--- src/rtl/ntt_stage_sequencer.sv ---
// ntt_stage_sequencer: loop controller for the NTT butterfly datapath.
// Walks every stage half-span J and, inside each stage, every (group, twiddle)
// pair, presenting one D-lane beat per handshake on a valid/ready interface.
//
// Build option: define NTT_SEQ_GS_EN for Gentleman-Sande stage order
// (J = 1 .. N/2). Left undefined, stages run Cooley-Tukey order (J = N/2 .. 1).
//
// state  | meaning
// -------+---------------------------------------------------------------
// IDLE   | waiting for start; beat fields sit at their reset values
// RUN    | presenting beats, out_valid held high, advance on handshake
// DONE   | one-cycle done pulse after the final beat, busy still high
module ntt_stage_sequencer #(
  parameter int N    = 1024,
  parameter int D    = 4,
  parameter int LOGN = 10,
  parameter int IW   = 7
) (
  input  logic            clk,
  input  logic            rst_n,
  input  logic            start,
  output logic            busy,
  output logic            done,
  output logic            out_valid,
  input  logic            out_ready,
  output logic [LOGN-1:0] J,
  output logic [IW-1:0]   i,
  output logic [LOGN-2:0] g,
  output logic [LOGN-1:0] addr_top,
  output logic [LOGN-1:0] addr_bot,
  output logic            stage_last,
  output logic            out_last
);

  localparam int LOGD = $clog2(D);
  localparam int SW   = $clog2(LOGN + 1);
  localparam int GW   = LOGN - 1;

  localparam logic [1:0] S_IDLE = 2'd0;
  localparam logic [1:0] S_RUN  = 2'd1;
  localparam logic [1:0] S_DONE = 2'd2;

  // sh is log2(J) for the current stage
`ifdef NTT_SEQ_GS_EN
  localparam logic [SW-1:0] SH_FIRST = SW'(0);
  localparam logic [SW-1:0] SH_LAST  = SW'(LOGN - 1);
`else
  localparam logic [SW-1:0] SH_FIRST = SW'(LOGN - 1);
  localparam logic [SW-1:0] SH_LAST  = SW'(0);
`endif

  logic [1:0]    state;
  logic [SW-1:0] sh;
  logic [IW-1:0] beat;

  logic beat_fire;
  logic stage_end;
  logic xform_end;

  assign beat_fire = (state == S_RUN) && out_ready;
  // every stage is exactly 2^IW beats, so the counter's all-ones value ends it
  assign stage_end = (beat == '1);
  assign xform_end = stage_end && (sh == SH_LAST);

  // Control FSM plus stage / beat-in-stage counters
  always_ff @(posedge clk or negedge rst_n) begin
    if (!rst_n) begin
      state <= S_IDLE;
      sh    <= SH_FIRST;
      beat  <= '0;
    end else begin
      case (state)
        S_IDLE: begin
          if (start) state <= S_RUN;
        end
        S_RUN: begin
          if (beat_fire) begin
            beat <= beat + IW'(1);
            if (stage_end) begin
              if (sh == SH_LAST) begin
                state <= S_DONE;
                sh    <= SH_FIRST;
              end else begin
`ifdef NTT_SEQ_GS_EN
                sh <= sh + SW'(1);
`else
                sh <= sh - SW'(1);
`endif
              end
            end
          end
        end
        S_DONE: begin
          state <= S_IDLE;
        end
        default: begin
          state <= S_IDLE;
        end
      endcase
    end
  end

  logic [LOGN-1:0] beat_w;
  logic [LOGN-1:0] j_w;
  logic [LOGN-1:0] top_w;
  logic [IW-1:0]   i_w;
  logic [GW-1:0]   g_w;
  logic [SW-1:0]   sub;

  // Beat fields decoded from (stage, beat) with shifts only. When J >= D the
  // beat splits into g (high bits) and i (low log2(J/D) bits); when J < D each
  // beat covers D/J whole groups, so g is the beat scaled up by D/J.
  always_comb begin
    beat_w = LOGN'(beat);
    j_w    = LOGN'(1) << sh;
    sub    = '0;
    i_w    = '0;
    g_w    = '0;
    if (sh >= SW'(LOGD)) begin
      sub = sh - SW'(LOGD);
      i_w = beat & IW'((LOGN'(1) << sub) - LOGN'(1));
      g_w = GW'(beat_w >> sub);
    end else begin
      sub = SW'(LOGD) - sh;
      g_w = GW'(beat_w << sub);
    end
    top_w = (LOGN'(g_w) << (sh + SW'(1))) + (LOGN'(i_w) << LOGD);
  end

  assign busy       = (state != S_IDLE);
  assign done       = (state == S_DONE);
  assign out_valid  = (state == S_RUN);
  assign J          = j_w;
  assign i          = i_w;
  assign g          = g_w;
  assign addr_top   = top_w;
  assign addr_bot   = top_w + j_w;
  assign stage_last = out_valid && stage_end;
  assign out_last   = out_valid && xform_end;

endmodule

--- config.mk ---
export PLATFORM = asap7
export DESIGN_NAME = ntt_stage_sequencer
export DESIGN_NICKNAME = d
export VERILOG_FILES = /design/src/rtl/ntt_stage_sequencer.sv
export SDC_FILE = /design/constraint.sdc
export NUM_CORES = 1
export LEC_CHECK = 0
export BUFFER_PORTS_ARGS = -buffer_cell BUFx2_ASAP7_75t_R
export CORE_ASPECT_RATIO = 0.9
export CORE_MARGIN = 1
export CORE_UTILIZATION = 50
export CORNER = WC
export CTS_CLUSTER_DIAMETER = 5
export DETAILED_ROUTE_END_ITERATION = 12
export GPL_TIMING_DRIVEN = 1
export PLACE_DENSITY_LB_ADDON = 0.08
export SYNTH_ARGS = -nofsm -noshare
export SYNTH_HDL_FRONTEND = slang
export SYNTH_SLANG_ARGS = --single-unit
--- constraint.sdc ---
# times in ps, capacitances in fF
create_clock -name clk -period 725 [get_ports clk]
set_input_delay 145 -clock clk [delete_from_list [all_inputs] [get_ports clk]]
set_output_delay 145 -clock clk [all_outputs]
set_load 5 [all_outputs]
# [Word level (Yosys, flattened, before mapping)]
# Cells that the tools add are included.
[word_totals] word_cells=43 regBits=13 out_inout_bits=51
[classes] bitwise=1 n_eq_ne=7 magnitude_cmp=1 reduce_logical=10 n_addsub=8 mux=8 n_shift=5
[ops] cell="10-bit adder" n=1
[ops] cell="10-bit by 9-bit adder with 10-bit output" n=1
[ops] cell="1-bit by 4-bit << shifter with 10-bit output (first input constant)" n=1
[ops] cell="9-bit by 4-bit << shifter with 10-bit output" n=1
[ops] cell="9-bit two-way mux" n=1
[ops] cell="7-bit by 4-bit << shifter with 9-bit output" n=1
[ops] cell="7-bit by 4-bit >> shifter with 9-bit output" n=1
[ops] cell="2-bit two-way mux" n=4
[ops] cell="7-bit by 1-bit adder with 7-bit output (second input constant)" n=1
[ops] cell="7-bit bitwise AND" n=1
[ops] cell="7-bit == test (second input constant)" n=1
[ops] cell="7-bit two-way mux" n=1
[ops] cell="1-bit by 4-bit << shifter with 7-bit output (first input constant)" n=1
[ops] cell="7-bit by 2-bit subtractor with 7-bit output (second input constant)" n=1
[ops] cell="2-bit by 1-bit != test with 1-bit output (second input constant)" n=3
[ops] cell="4-bit by 1-bit adder with 4-bit output (second input constant)" n=1
[ops] cell="4-bit by 2-bit greater-or-equal comparator with 1-bit output (second input constant)" n=1
[ops] cell="1-bit logical AND" n=4
[ops] cell="4-bit logical NOT" n=1
[ops] cell="4-bit two-way mux" n=1
[ops] cell="2-bit one-hot mux with 2 select lines" n=1
[ops] cell="4-bit AND reduction" n=1
[ops] cell="2-bit by 4-bit subtractor with 4-bit output (first input constant)" n=1
[ops] cell="4-bit by 1-bit subtractor with 4-bit output (second input constant)" n=1
[ops] cell="8 further kinds" n=8

# [Depth between registers and ports, before layout]
# Gate-level depths: netlist of run 1.
[logic_depth] word_depth=7 ltp_mapped=8

# [Least setup slack after synthesis of run 1]
# No wires, ideal clock.
[synth_timing] path_type="flip-flop to output port" from="register sh[1]" to="output port addr_bot[3]" arrival_ps=446.1 slack_ps=133.9 path_stages_with_launch=7 t_required_ps=580.0 path_buffers=2 cell_sequence="DFFASRHQNx1 BUFx12f BUFx4f OR5x1 NAND3x2 AO221x2 AO21x1"
[synth_between] elab_cells_between_ends=15 classes_between="add/sub (6); order compare (1); shift (5); mux (2); bitwise (1)"
[synth_rtl] item="start: declaration" line_no="53" text="logic [SW-1:0] sh;"
[synth_rtl] item="start signal: assignment" line_no="87" text="sh <= sh - SW'(1);"
[synth_rtl] item="2-bit by 4-bit subtractor with 4-bit output / 4-bit by 2-bit subtractor with 4-bit output (equally long branches)" line_no="124, 120"
[synth_rtl] item="7-bit by 4-bit << shifter with 9-bit output / 7-bit by 4-bit >> shifter with 9-bit output (equally long branches)" line_no="125, 122"
[synth_rtl] item="9-bit two-way mux *" line_no="119" text="if (sh >= SW'(LOGD)) begin"
[synth_rtl] item="named net g[2]" line_no="28" text="output logic [LOGN-2:0] g,"
[synth_rtl] item="9-bit by 4-bit << shifter with 10-bit output *" line_no="127" text="top_w = (LOGN'(g_w) << (sh + SW'(1))) + (LOGN'(i_w) << LOGD);"
[synth_rtl] item="10-bit by 9-bit adder with 10-bit output *" line_no="127"
[synth_rtl] item="10-bit adder *" line_no="137" text="assign addr_bot = top_w + j_w;"
[synth_rtl] item="end: declaration" line_no="30" text="output logic [LOGN-1:0] addr_bot,"
# Mark *: on every way through the listed nets, which the timed path passes. The rest lies on a longest branch.

# [Final worst setup path of run 1]
[layout_timing] from="register sh[2]" to="output port addr_bot[7]"
[layout_between] elab_chain_len=7 elab_cells_between_ends=15 classes_between="add/sub (6); order compare (1); shift (5); mux (2); bitwise (1)"
[layout_lines] item="4-bit by 2-bit subtractor with 4-bit output" line_no="120" text="sub = sh - SW'(LOGD);"
[layout_lines] item="1-bit by 4-bit << shifter with 7-bit output" line_no="121" text="i_w = beat & IW'((LOGN'(1) << sub) - LOGN'(1));"
[layout_lines] item="7-bit by 2-bit subtractor with 7-bit output" line_no="121"
[layout_lines] item="7-bit bitwise AND" line_no="121"
[layout_lines] item="7-bit two-way mux" line_no="119"
[layout_lines] item="10-bit by 9-bit adder with 10-bit output" line_no="127"
[layout_lines] item="10-bit adder *" line_no="137"
# Mark *: on every way between the ends. The rest lies on a longest branch, timed or not.

==> results of run 1 <==
==> layer usage <==
layer,up-vias,part of all wire (%),wire [µm]
M1,981,-,-
M2,1425,36,283
M3,229,47,369
M4,38,13,104
M5,0,2.7,21
M6,0,0,0
M7,-,0,0
==> through the flow <==
stage | power [mW] | cell area (µm²) | hold WS, ps
floorplan | 0.218 | 30.4 | 102
global placement | 0.251 | 34.1 | 129
detailed placement | 0.251 | 34.1 | 128
CTS | 0.266 | 34.7 | 81.7
global route | 0.284 | 35.7 | 79.7
finish | 0.275 | 35.7 | 81.0
==> sequential cells by signal, summed over array words and instances, names as in the netlist <==
name / flops
sh: 4
beat: 7
state: 2
==> power breakdown <==
group          switching [mW]  total (mW)  internal, mW
logic                   0.131       0.224        0.0926
registers              0.0117      0.0374        0.0257
clock network         0.00545      0.0133       0.00781
==> worst register-to-register path, stage delays in order (launching register included) <==
cell	delay, ps
DFFASRHQNx1_ASAP7_75t_R	134
OR4x1_ASAP7_75t_R	82
OR5x1_ASAP7_75t_R	87
OR2x2_ASAP7_75t_R	47
OR5x1_ASAP7_75t_R	79
OAI21x1_ASAP7_75t_R	15
==> cells in the mapped netlist (all sizes together) <==
library cell	count
AND3	13
NOR3	2
OR4	8
OA211	6
AO33	1
NAND3	5
OR2	9
AND4	5
OA21	12
TIEHI	1
XNOR2	8
AOI22	4
AOI211	3
BUF	28
NOR2	11
OR3	8
AO211	5
OA22	1
OAI21	2
DFFASRHQN	13
AOI21	4
INV	20
AND5	1
AO221	3
AOI221	2
AO21	22
TIELO	1
AO32	7
OR5	3
NAND2	16
AND2	21
AO31	2
==> cells in the final DEF (no fill, tap or decap), types with 5 or more instances in the layout <==
cell / synthesis / routed
AND3x1_ASAP7_75t_R: 12 / 12
XNOR2x2_ASAP7_75t_R: 8 / 8
INVx1_ASAP7_75t_R: 17 / 15
TIEHIx1_ASAP7_75t_R: 1 / 13
AO21x1_ASAP7_75t_R: 18 / 18
NOR2x1_ASAP7_75t_R: 11 / 11
OA211x2_ASAP7_75t_R: 6 / 6
AND4x1_ASAP7_75t_R: 5 / 5
OA21x2_ASAP7_75t_R: 12 / 12
NAND2x1_ASAP7_75t_R: 15 / 15
AND2x2_ASAP7_75t_R: 18 / 17
DFFASRHQNx1_ASAP7_75t_R: 13 / 13
OR4x1_ASAP7_75t_R: 8 / 8
OR3x1_ASAP7_75t_R: 8 / 8
NAND3x2_ASAP7_75t_R: 5 / 5
BUFx2_ASAP7_75t_R: 16 / 67
AO32x1_ASAP7_75t_R: 7 / 7
OR2x2_ASAP7_75t_R: 9 / 9
AO211x2_ASAP7_75t_R: 5 / 5
==> worst paths after layout <==
path / from / endpoint / slack, ps / depth (start not counted)
setup reg to reg: beat[0]$_DFFE_PN0P_ / sh[2]$_DFFE_PN0P_ / 252 / 5
min in group clk: out_ready / state[1]$_DFFE_PN0P_ / 114 / 3
hold / removal: rst_n / state[1]$_DFFE_PN0P_ / 81 / 1
setup / recovery: sh[2]$_DFFE_PN0P_ / addr_bot[7] / 17 / 8
max in group asynchronous: rst_n / sh[0]$_DFFE_PN1P_ / 586 / 1
hold reg to reg: sh[2]$_DFFE_PN0P_ / sh[2]$_DFFE_PN0P_ / 129 / 2
==> area by class of cell <==
| cell class | count | area [µm²] |
|---|---|---|
| tie cells | 15 | 0.656 |
| flip-flops and latches | 13 | 4.93 |
| repair buffers | 73 | 5.76 |
| inverters | 20 | 0.962 |
| fillers | 342 | 21.2 |
| clock buffers | 4 | 0.423 |
| well taps | 52 | 1.52 |
| multi-input cells | 184 | 21.4 |
==> what timing repair did <==
item,in CTS,in global routing
setup endpoints to repair,8,14
gates cloned,0,1
resized for setup,0,6
hold buffers,0,0
setup buffers,1,7
endpoints found under the hold margin,0,0
==> kinds of logic (layout without fill, tap and decap cells) <==
group | count (synthesis) | after routing
compound gates | 74 | 74
flops | 13 | 13
buf+inv | 48 | 97
xor+xnor | 8 | 8
simple gates | 102 | 102
other cells | 2 | 15
==> flow_summary.yaml, run 1 <==
outcome:
  outcome: "complete, no violations"
synth:
  yosys.area_share.simple_pct: 35.6
  synth_compound_gate_area_share_pct: 31.2
  synthesized_area_fraction_occupied_by_adder_cells_pct: 0
  yosysWarningCount: 1
  largest_family_of_logic_cells_by_synthesized_area: "simple AND/OR/NAND/NOR gates"
  synth_area_um2: 29.9
  syn_area_per_cell_um2: 0.121
  ys_seq_area_share_pct: 16.5
  yosysTopAreaCell: "DFFASRHQNx1_ASAP7_75t_R"
  syn_inst: 247
  post_synth_main_area_contributors: "DFFASRHQNx1_ASAP7_75t_R 16%, AND2x2_ASAP7_75t_R 5.3%, AO21x1_ASAP7_75t_R 5.3%, NAND3x2_ASAP7_75t_R 4.9%, NAND2x1_ASAP7_75t_R 4.4%"
  synthXorXnorAreaFrac_pct: 4.29
  synth-seq-cells: 13
  yosysTopAreaCellShare_pct: 16.5
  netlist-cell-type-count: 43
power_and_ir_drop:
  power.static_leakage_nw: 446
  ir_worst_vdd_uv: 1910
  pwr_density_nw_per_um2: 7710
timing:
  setup_repair_after_global_routing_missed_its_margin: "false"
  period_needed_ps: 708
  slew_headroom_pct: 51.1
  worst_slew_pin_slew_ps: 157
  timing.final.max_slew_violations: 0
  totalNegativeSetupSlack_ps: 0
  worst_slack_ps: 17.3
  timing.final.setup_violations: 0
  report.final.hold_viol_count: 0
  timing.fmax_mhz: 1410
  setup_skew_after_layout_ps: 5.67
  final.period_utilization_pct: 97.6
clocking:
  clock_latency_ps: 63
  clock_tree.buffer_depth: 2
  clk_root_buffer_cell: "BUFx2_ASAP7_75t_R"
  clkTransAtPathRegs_ps: 39
  cts_buffers: 3
  cts.sink_count: 13
  htreeDepth: 1
  tritoncts_clock_tree: "built"
global_route:
  gr_layer_usage_m3_pct: 19.0
  m2_usage_pct: 24.2
  busiest_layer: "M2"
  globalRoute.totalOverflow: 0
  grt_first_pass_wirelength_mm: 1.20
  via_count_of_the_first_global_routing_pass: 2328
  gr-usage-m4_pct: 3.16
  gr-usage-all-layers_pct: 9.93
  grt_start_max_net_pins: 40
min_path:
  min_path_type: "in2async"
critical_path:
  cp_slowest_cell: "DFFASRHQNx1_ASAP7_75t_R"
  critical_path_peak_fanout: 18
  required_ps: 580
  criticalPathCategory: "reg2out"
  critical-path-max-stage-delay_ps: 87
  worst_setup_path_end_kind: "output port"
  crit_chain: "BUFx3 > INVx2 > AND2x4 > AO32x1 > OA211x2 > AO221x2 > AO21x2 > BUFx2"
  worst-endpoint-arrival_ps: 563
  critPathLaunchType: "flop"
  path_delay_family: "compound AO/OA/AOI/OAI gates"
  cp_num_buf_inv: 3
route:
  avgViaCountPerCell: 7.40
  drt_first_iter_violations: 56
  num_vias: 2673
  drt_pass1_iterations: 4
  post-route-drc-count: 0
  drtAntennaViolNets: 0
  wl_per_cell_um: 2.16
  drt_total_wl_um: 778
die:
  std_cell_rows: 26
  die_y_um: 9.33
  coreArea_um2: 56.9
  chipWidth_um: 10.1
  start_util_pct: 52.5
  fp.dieArea_um2: 94.7
  ioPinCount: 55
placement:
  place_worst_setup_slack_ps: 70.9
  dp_cells: 348
  gpl.final_weighted_congestion: 0.585
  dp_hpwl_um: 593
  portBuffers: 52
cells_and_area:
  net_count_final: 314
  layout-drive-gt1-share_pct: 51.8
  num_antenna_cells: 0
  stdcell_count: 361
  area_delta_synth_final_pct: 19.4
  fin_util_pct: 62.7
run:
  timing.max_cap.violations: 0
Note: power is estimated with default switching activity, not from simulation.
==> inputs of run 2 (changes only) <==
CTS_BUF_LIST = BUFx2_ASAP7_75t_R   (was default)
==> run 2 against run 1 <==
  * Clock skew up 0.43 ps
  * First-iteration DRC count fell by 5.4%
  * Sequential share of layout area up 0.057 points
  * Combinational power about the same
  * Power decreased by 1.6%
  * Die area is the same
  * Largest power group unchanged
  * Register-to-register slack about the same
  * Wire length is 0.26% lower
  * Non-clock buffer count is the same
  * Worst hold slack improved by 0.15 ps
  * Critical path depth did not move
==> flow_summary.yaml, run 2 (same netlist as run 1, synthesis figures left out) <==
placement:
  portBuffers: 52
  dp_hpwl_um: 593
  gpl.final_weighted_congestion: 0.585
outcome:
  outcome: "complete, no violations"
global_route:
  grt_start_max_net_pins: 40
  grt_first_pass_wirelength_mm: 1.20
  via_count_of_the_first_global_routing_pass: 2333
  gr-usage-all-layers_pct: 9.93
  globalRoute.totalOverflow: 0
power_and_ir_drop:
  power.static_leakage_nw: 443
  clock_power_share_pct: 3.3
  ir_worst_vdd_uv: 1750
  power_frac_comb_pct: 82.8
  fin_total_pwr_mw: 0.271
  internal_power_mw: 0.122
  seq_power_share_pct: 13.9
  sw_frac_of_total_pct: 54.8
  pwr_density_nw_per_um2: 7620
  p_sw_mw: 0.148
cells_and_area:
  largest_register: "beat"
  most_frequent_standard_cell_in_the_layout_excluding_fill_and_tap_cells: "BUFx2_ASAP7_75t_R"
  layout-drive-gt1-share_pct: 51.8
  largestRegisters: "beat: 7 flops, sh: 4 flops, state: 2 flops"
  net_count_final: 314
  area_delta_synth_final_pct: 18.9
  num_antenna_cells: 0
  largest_reg_flops: 7
  commonest_cells_after_routing_fill_and_taps_aside: "67 x BUFx2_ASAP7_75t_R, 18 x AO21x1_ASAP7_75t_R, 17 x AND2x2_ASAP7_75t_R, 15 x NAND2x1_ASAP7_75t_R, 15 x INVx1_ASAP7_75t_R"
timing:
  setup_skew_after_layout_ps: 6.10
  timing.final.max_slew_violations: 0
  report.final.hold_viol_count: 0
  timing.final.setup_violations: 0
  slew_headroom_pct: 50.1
  period_needed_ps: 707
  totalNegativeSetupSlack_ps: 0
  timing.fmax_mhz: 1410
  setup_repair_after_global_routing_missed_its_margin: "false"
  worst_slew_pin_slew_ps: 160
  final.period_utilization_pct: 97.6
min_path:
  min_path_type: "in2async"
critical_path:
  worst_setup_path_end_kind: "output port"
  timing.reg2reg.worst_path_depth: 5
  worst-endpoint-arrival_ps: 562
  rrSetupSlack_ps: 252
  critPathLaunchType: "flop"
  timing.rr.end: "sh[2]$_DFFE_PN0P_"
  r2r-start: "beat[0]$_DFFE_PN0P_"
  required_ps: 580
  critical_path_peak_fanout: 18
  criticalPathCategory: "reg2out"
route:
  drtAntennaViolNets: 0
  drt_total_wl_um: 776
  post-route-drc-count: 0
  num_vias: 2671
  wl_per_cell_um: 2.15
  drt_first_iter_violations: 53
  drt_pass1_iterations: 4
  avgViaCountPerCell: 7.40
die:
  std_cell_rows: 26
  chipWidth_um: 10.1
  coreArea_um2: 56.9
  fp.dieArea_um2: 94.7
  die_y_um: 9.33
  start_util_pct: 52.5
  ioPinCount: 55
clocking:
  cts_buffers: 3
  cts-hold-fix-buffers: 0
  clock_latency_ps: 63
  tritoncts_clock_tree: "built"
  htreeDepth: 1
  clkTransAtPathRegs_ps: 39
  clk_root_buffer_cell: "BUFx2_ASAP7_75t_R"
  cts.sink_count: 13
  clock_tree.buffer_depth: 2
run:
  timing.max_cap.violations: 0
[run 2: metal layers]
metal  wire, µm  track usage, %  vias to the layer above  part of all wire, %
M1            -               -                      981                    -
M2          275            24.1                     1428                   35
M3          373            19.0                      223                   48
M4          104            3.16                       39                   13
M5           22            1.93                        0                  2.8
M6            0               0                        0                    0
M7            0               0                        -                    0
[run 2: how the worst max path moves through the flow]
stage | from | to | slack, ps | cells after the start
4_1_cts | sh[2]$_DFFE_PN0P_ | addr_bot[9] | 1 | 8
3_5_place_dp | sh[1]$_DFFE_PN0P_ | addr_bot[4] | 71 | 8
6_report | sh[2]$_DFFE_PN0P_ | addr_bot[7] | 18 | 8
2_1_floorplan | sh[1]$_DFFE_PN0P_ | addr_bot[3] | 134 | 6
3_3_place_gp | sh[1]$_DFFE_PN0P_ | addr_top[6] | 75 | 8
5_1_grt | sh[0]$_DFFE_PN1P_ | addr_bot[9] | 2 | 8
[run 2: stage by stage]
stage                     instances  instance area [µm²]  setup slack, ps  hold WS (ps)  utilization, %
after global routing            361                 35.5             2.02          79.0            62.5
after CTS                       353                 34.5             1.50          81.2            60.7
after detailed placement        348                 34.1             70.9           128            60.0
after global placement          348                 34.1             75.3           129            60.0
final                           361                 35.5             17.6          81.2            62.5
after floorplan                 260                 30.4              134           102               -
[run 2: worst max-delay path, stage by stage (launching register included)]
cell	delay [ps]
DFFASRHQNx1_ASAP7_75t_R	87
BUFx3_ASAP7_75t_R	65
INVx2_ASAP7_75t_R	39
AND2x4_ASAP7_75t_R	47
AO32x1_ASAP7_75t_R	56
OA211x2_ASAP7_75t_R	54
AO221x2_ASAP7_75t_R	65
AO21x2_ASAP7_75t_R	40
BUFx2_ASAP7_75t_R	42
[run 2: what timing repair did]
item | CTS | global route
setup buffers | 1 | 7
cloned | 0 | 1
setup endpoints to repair | 8 | 14
gates resized for setup | 0 | 6
hold endpoints to repair | 0 | 0
[run 2: final cells by class]
cell class | instances | area (µm²)
Tie cell | 15 | 0.656
Tap cell | 52 | 1.52
Fill cell | 340 | 21.3
Sequential cell | 13 | 4.93
Timing Repair Buffer | 73 | 5.76
Multi-Input combinational cell | 184 | 21.4
Inverter | 20 | 0.962
Clock inverter | 1 | 0.0583
Clock buffer | 3 | 0.219
[run 2: power by group through the flow]
stage / registers, mW / logic [mW] / clock network (mW)
after global placement: 0.0411 / 0.210 / 0
after CTS: 0.0392 / 0.213 / 0.00913
after detailed placement: 0.0412 / 0.210 / 0
final: 0.0376 / 0.224 / 0.00905
after floorplan: 0.0332 / 0.185 / 0
after global routing: 0.0383 / 0.232 / 0.00970
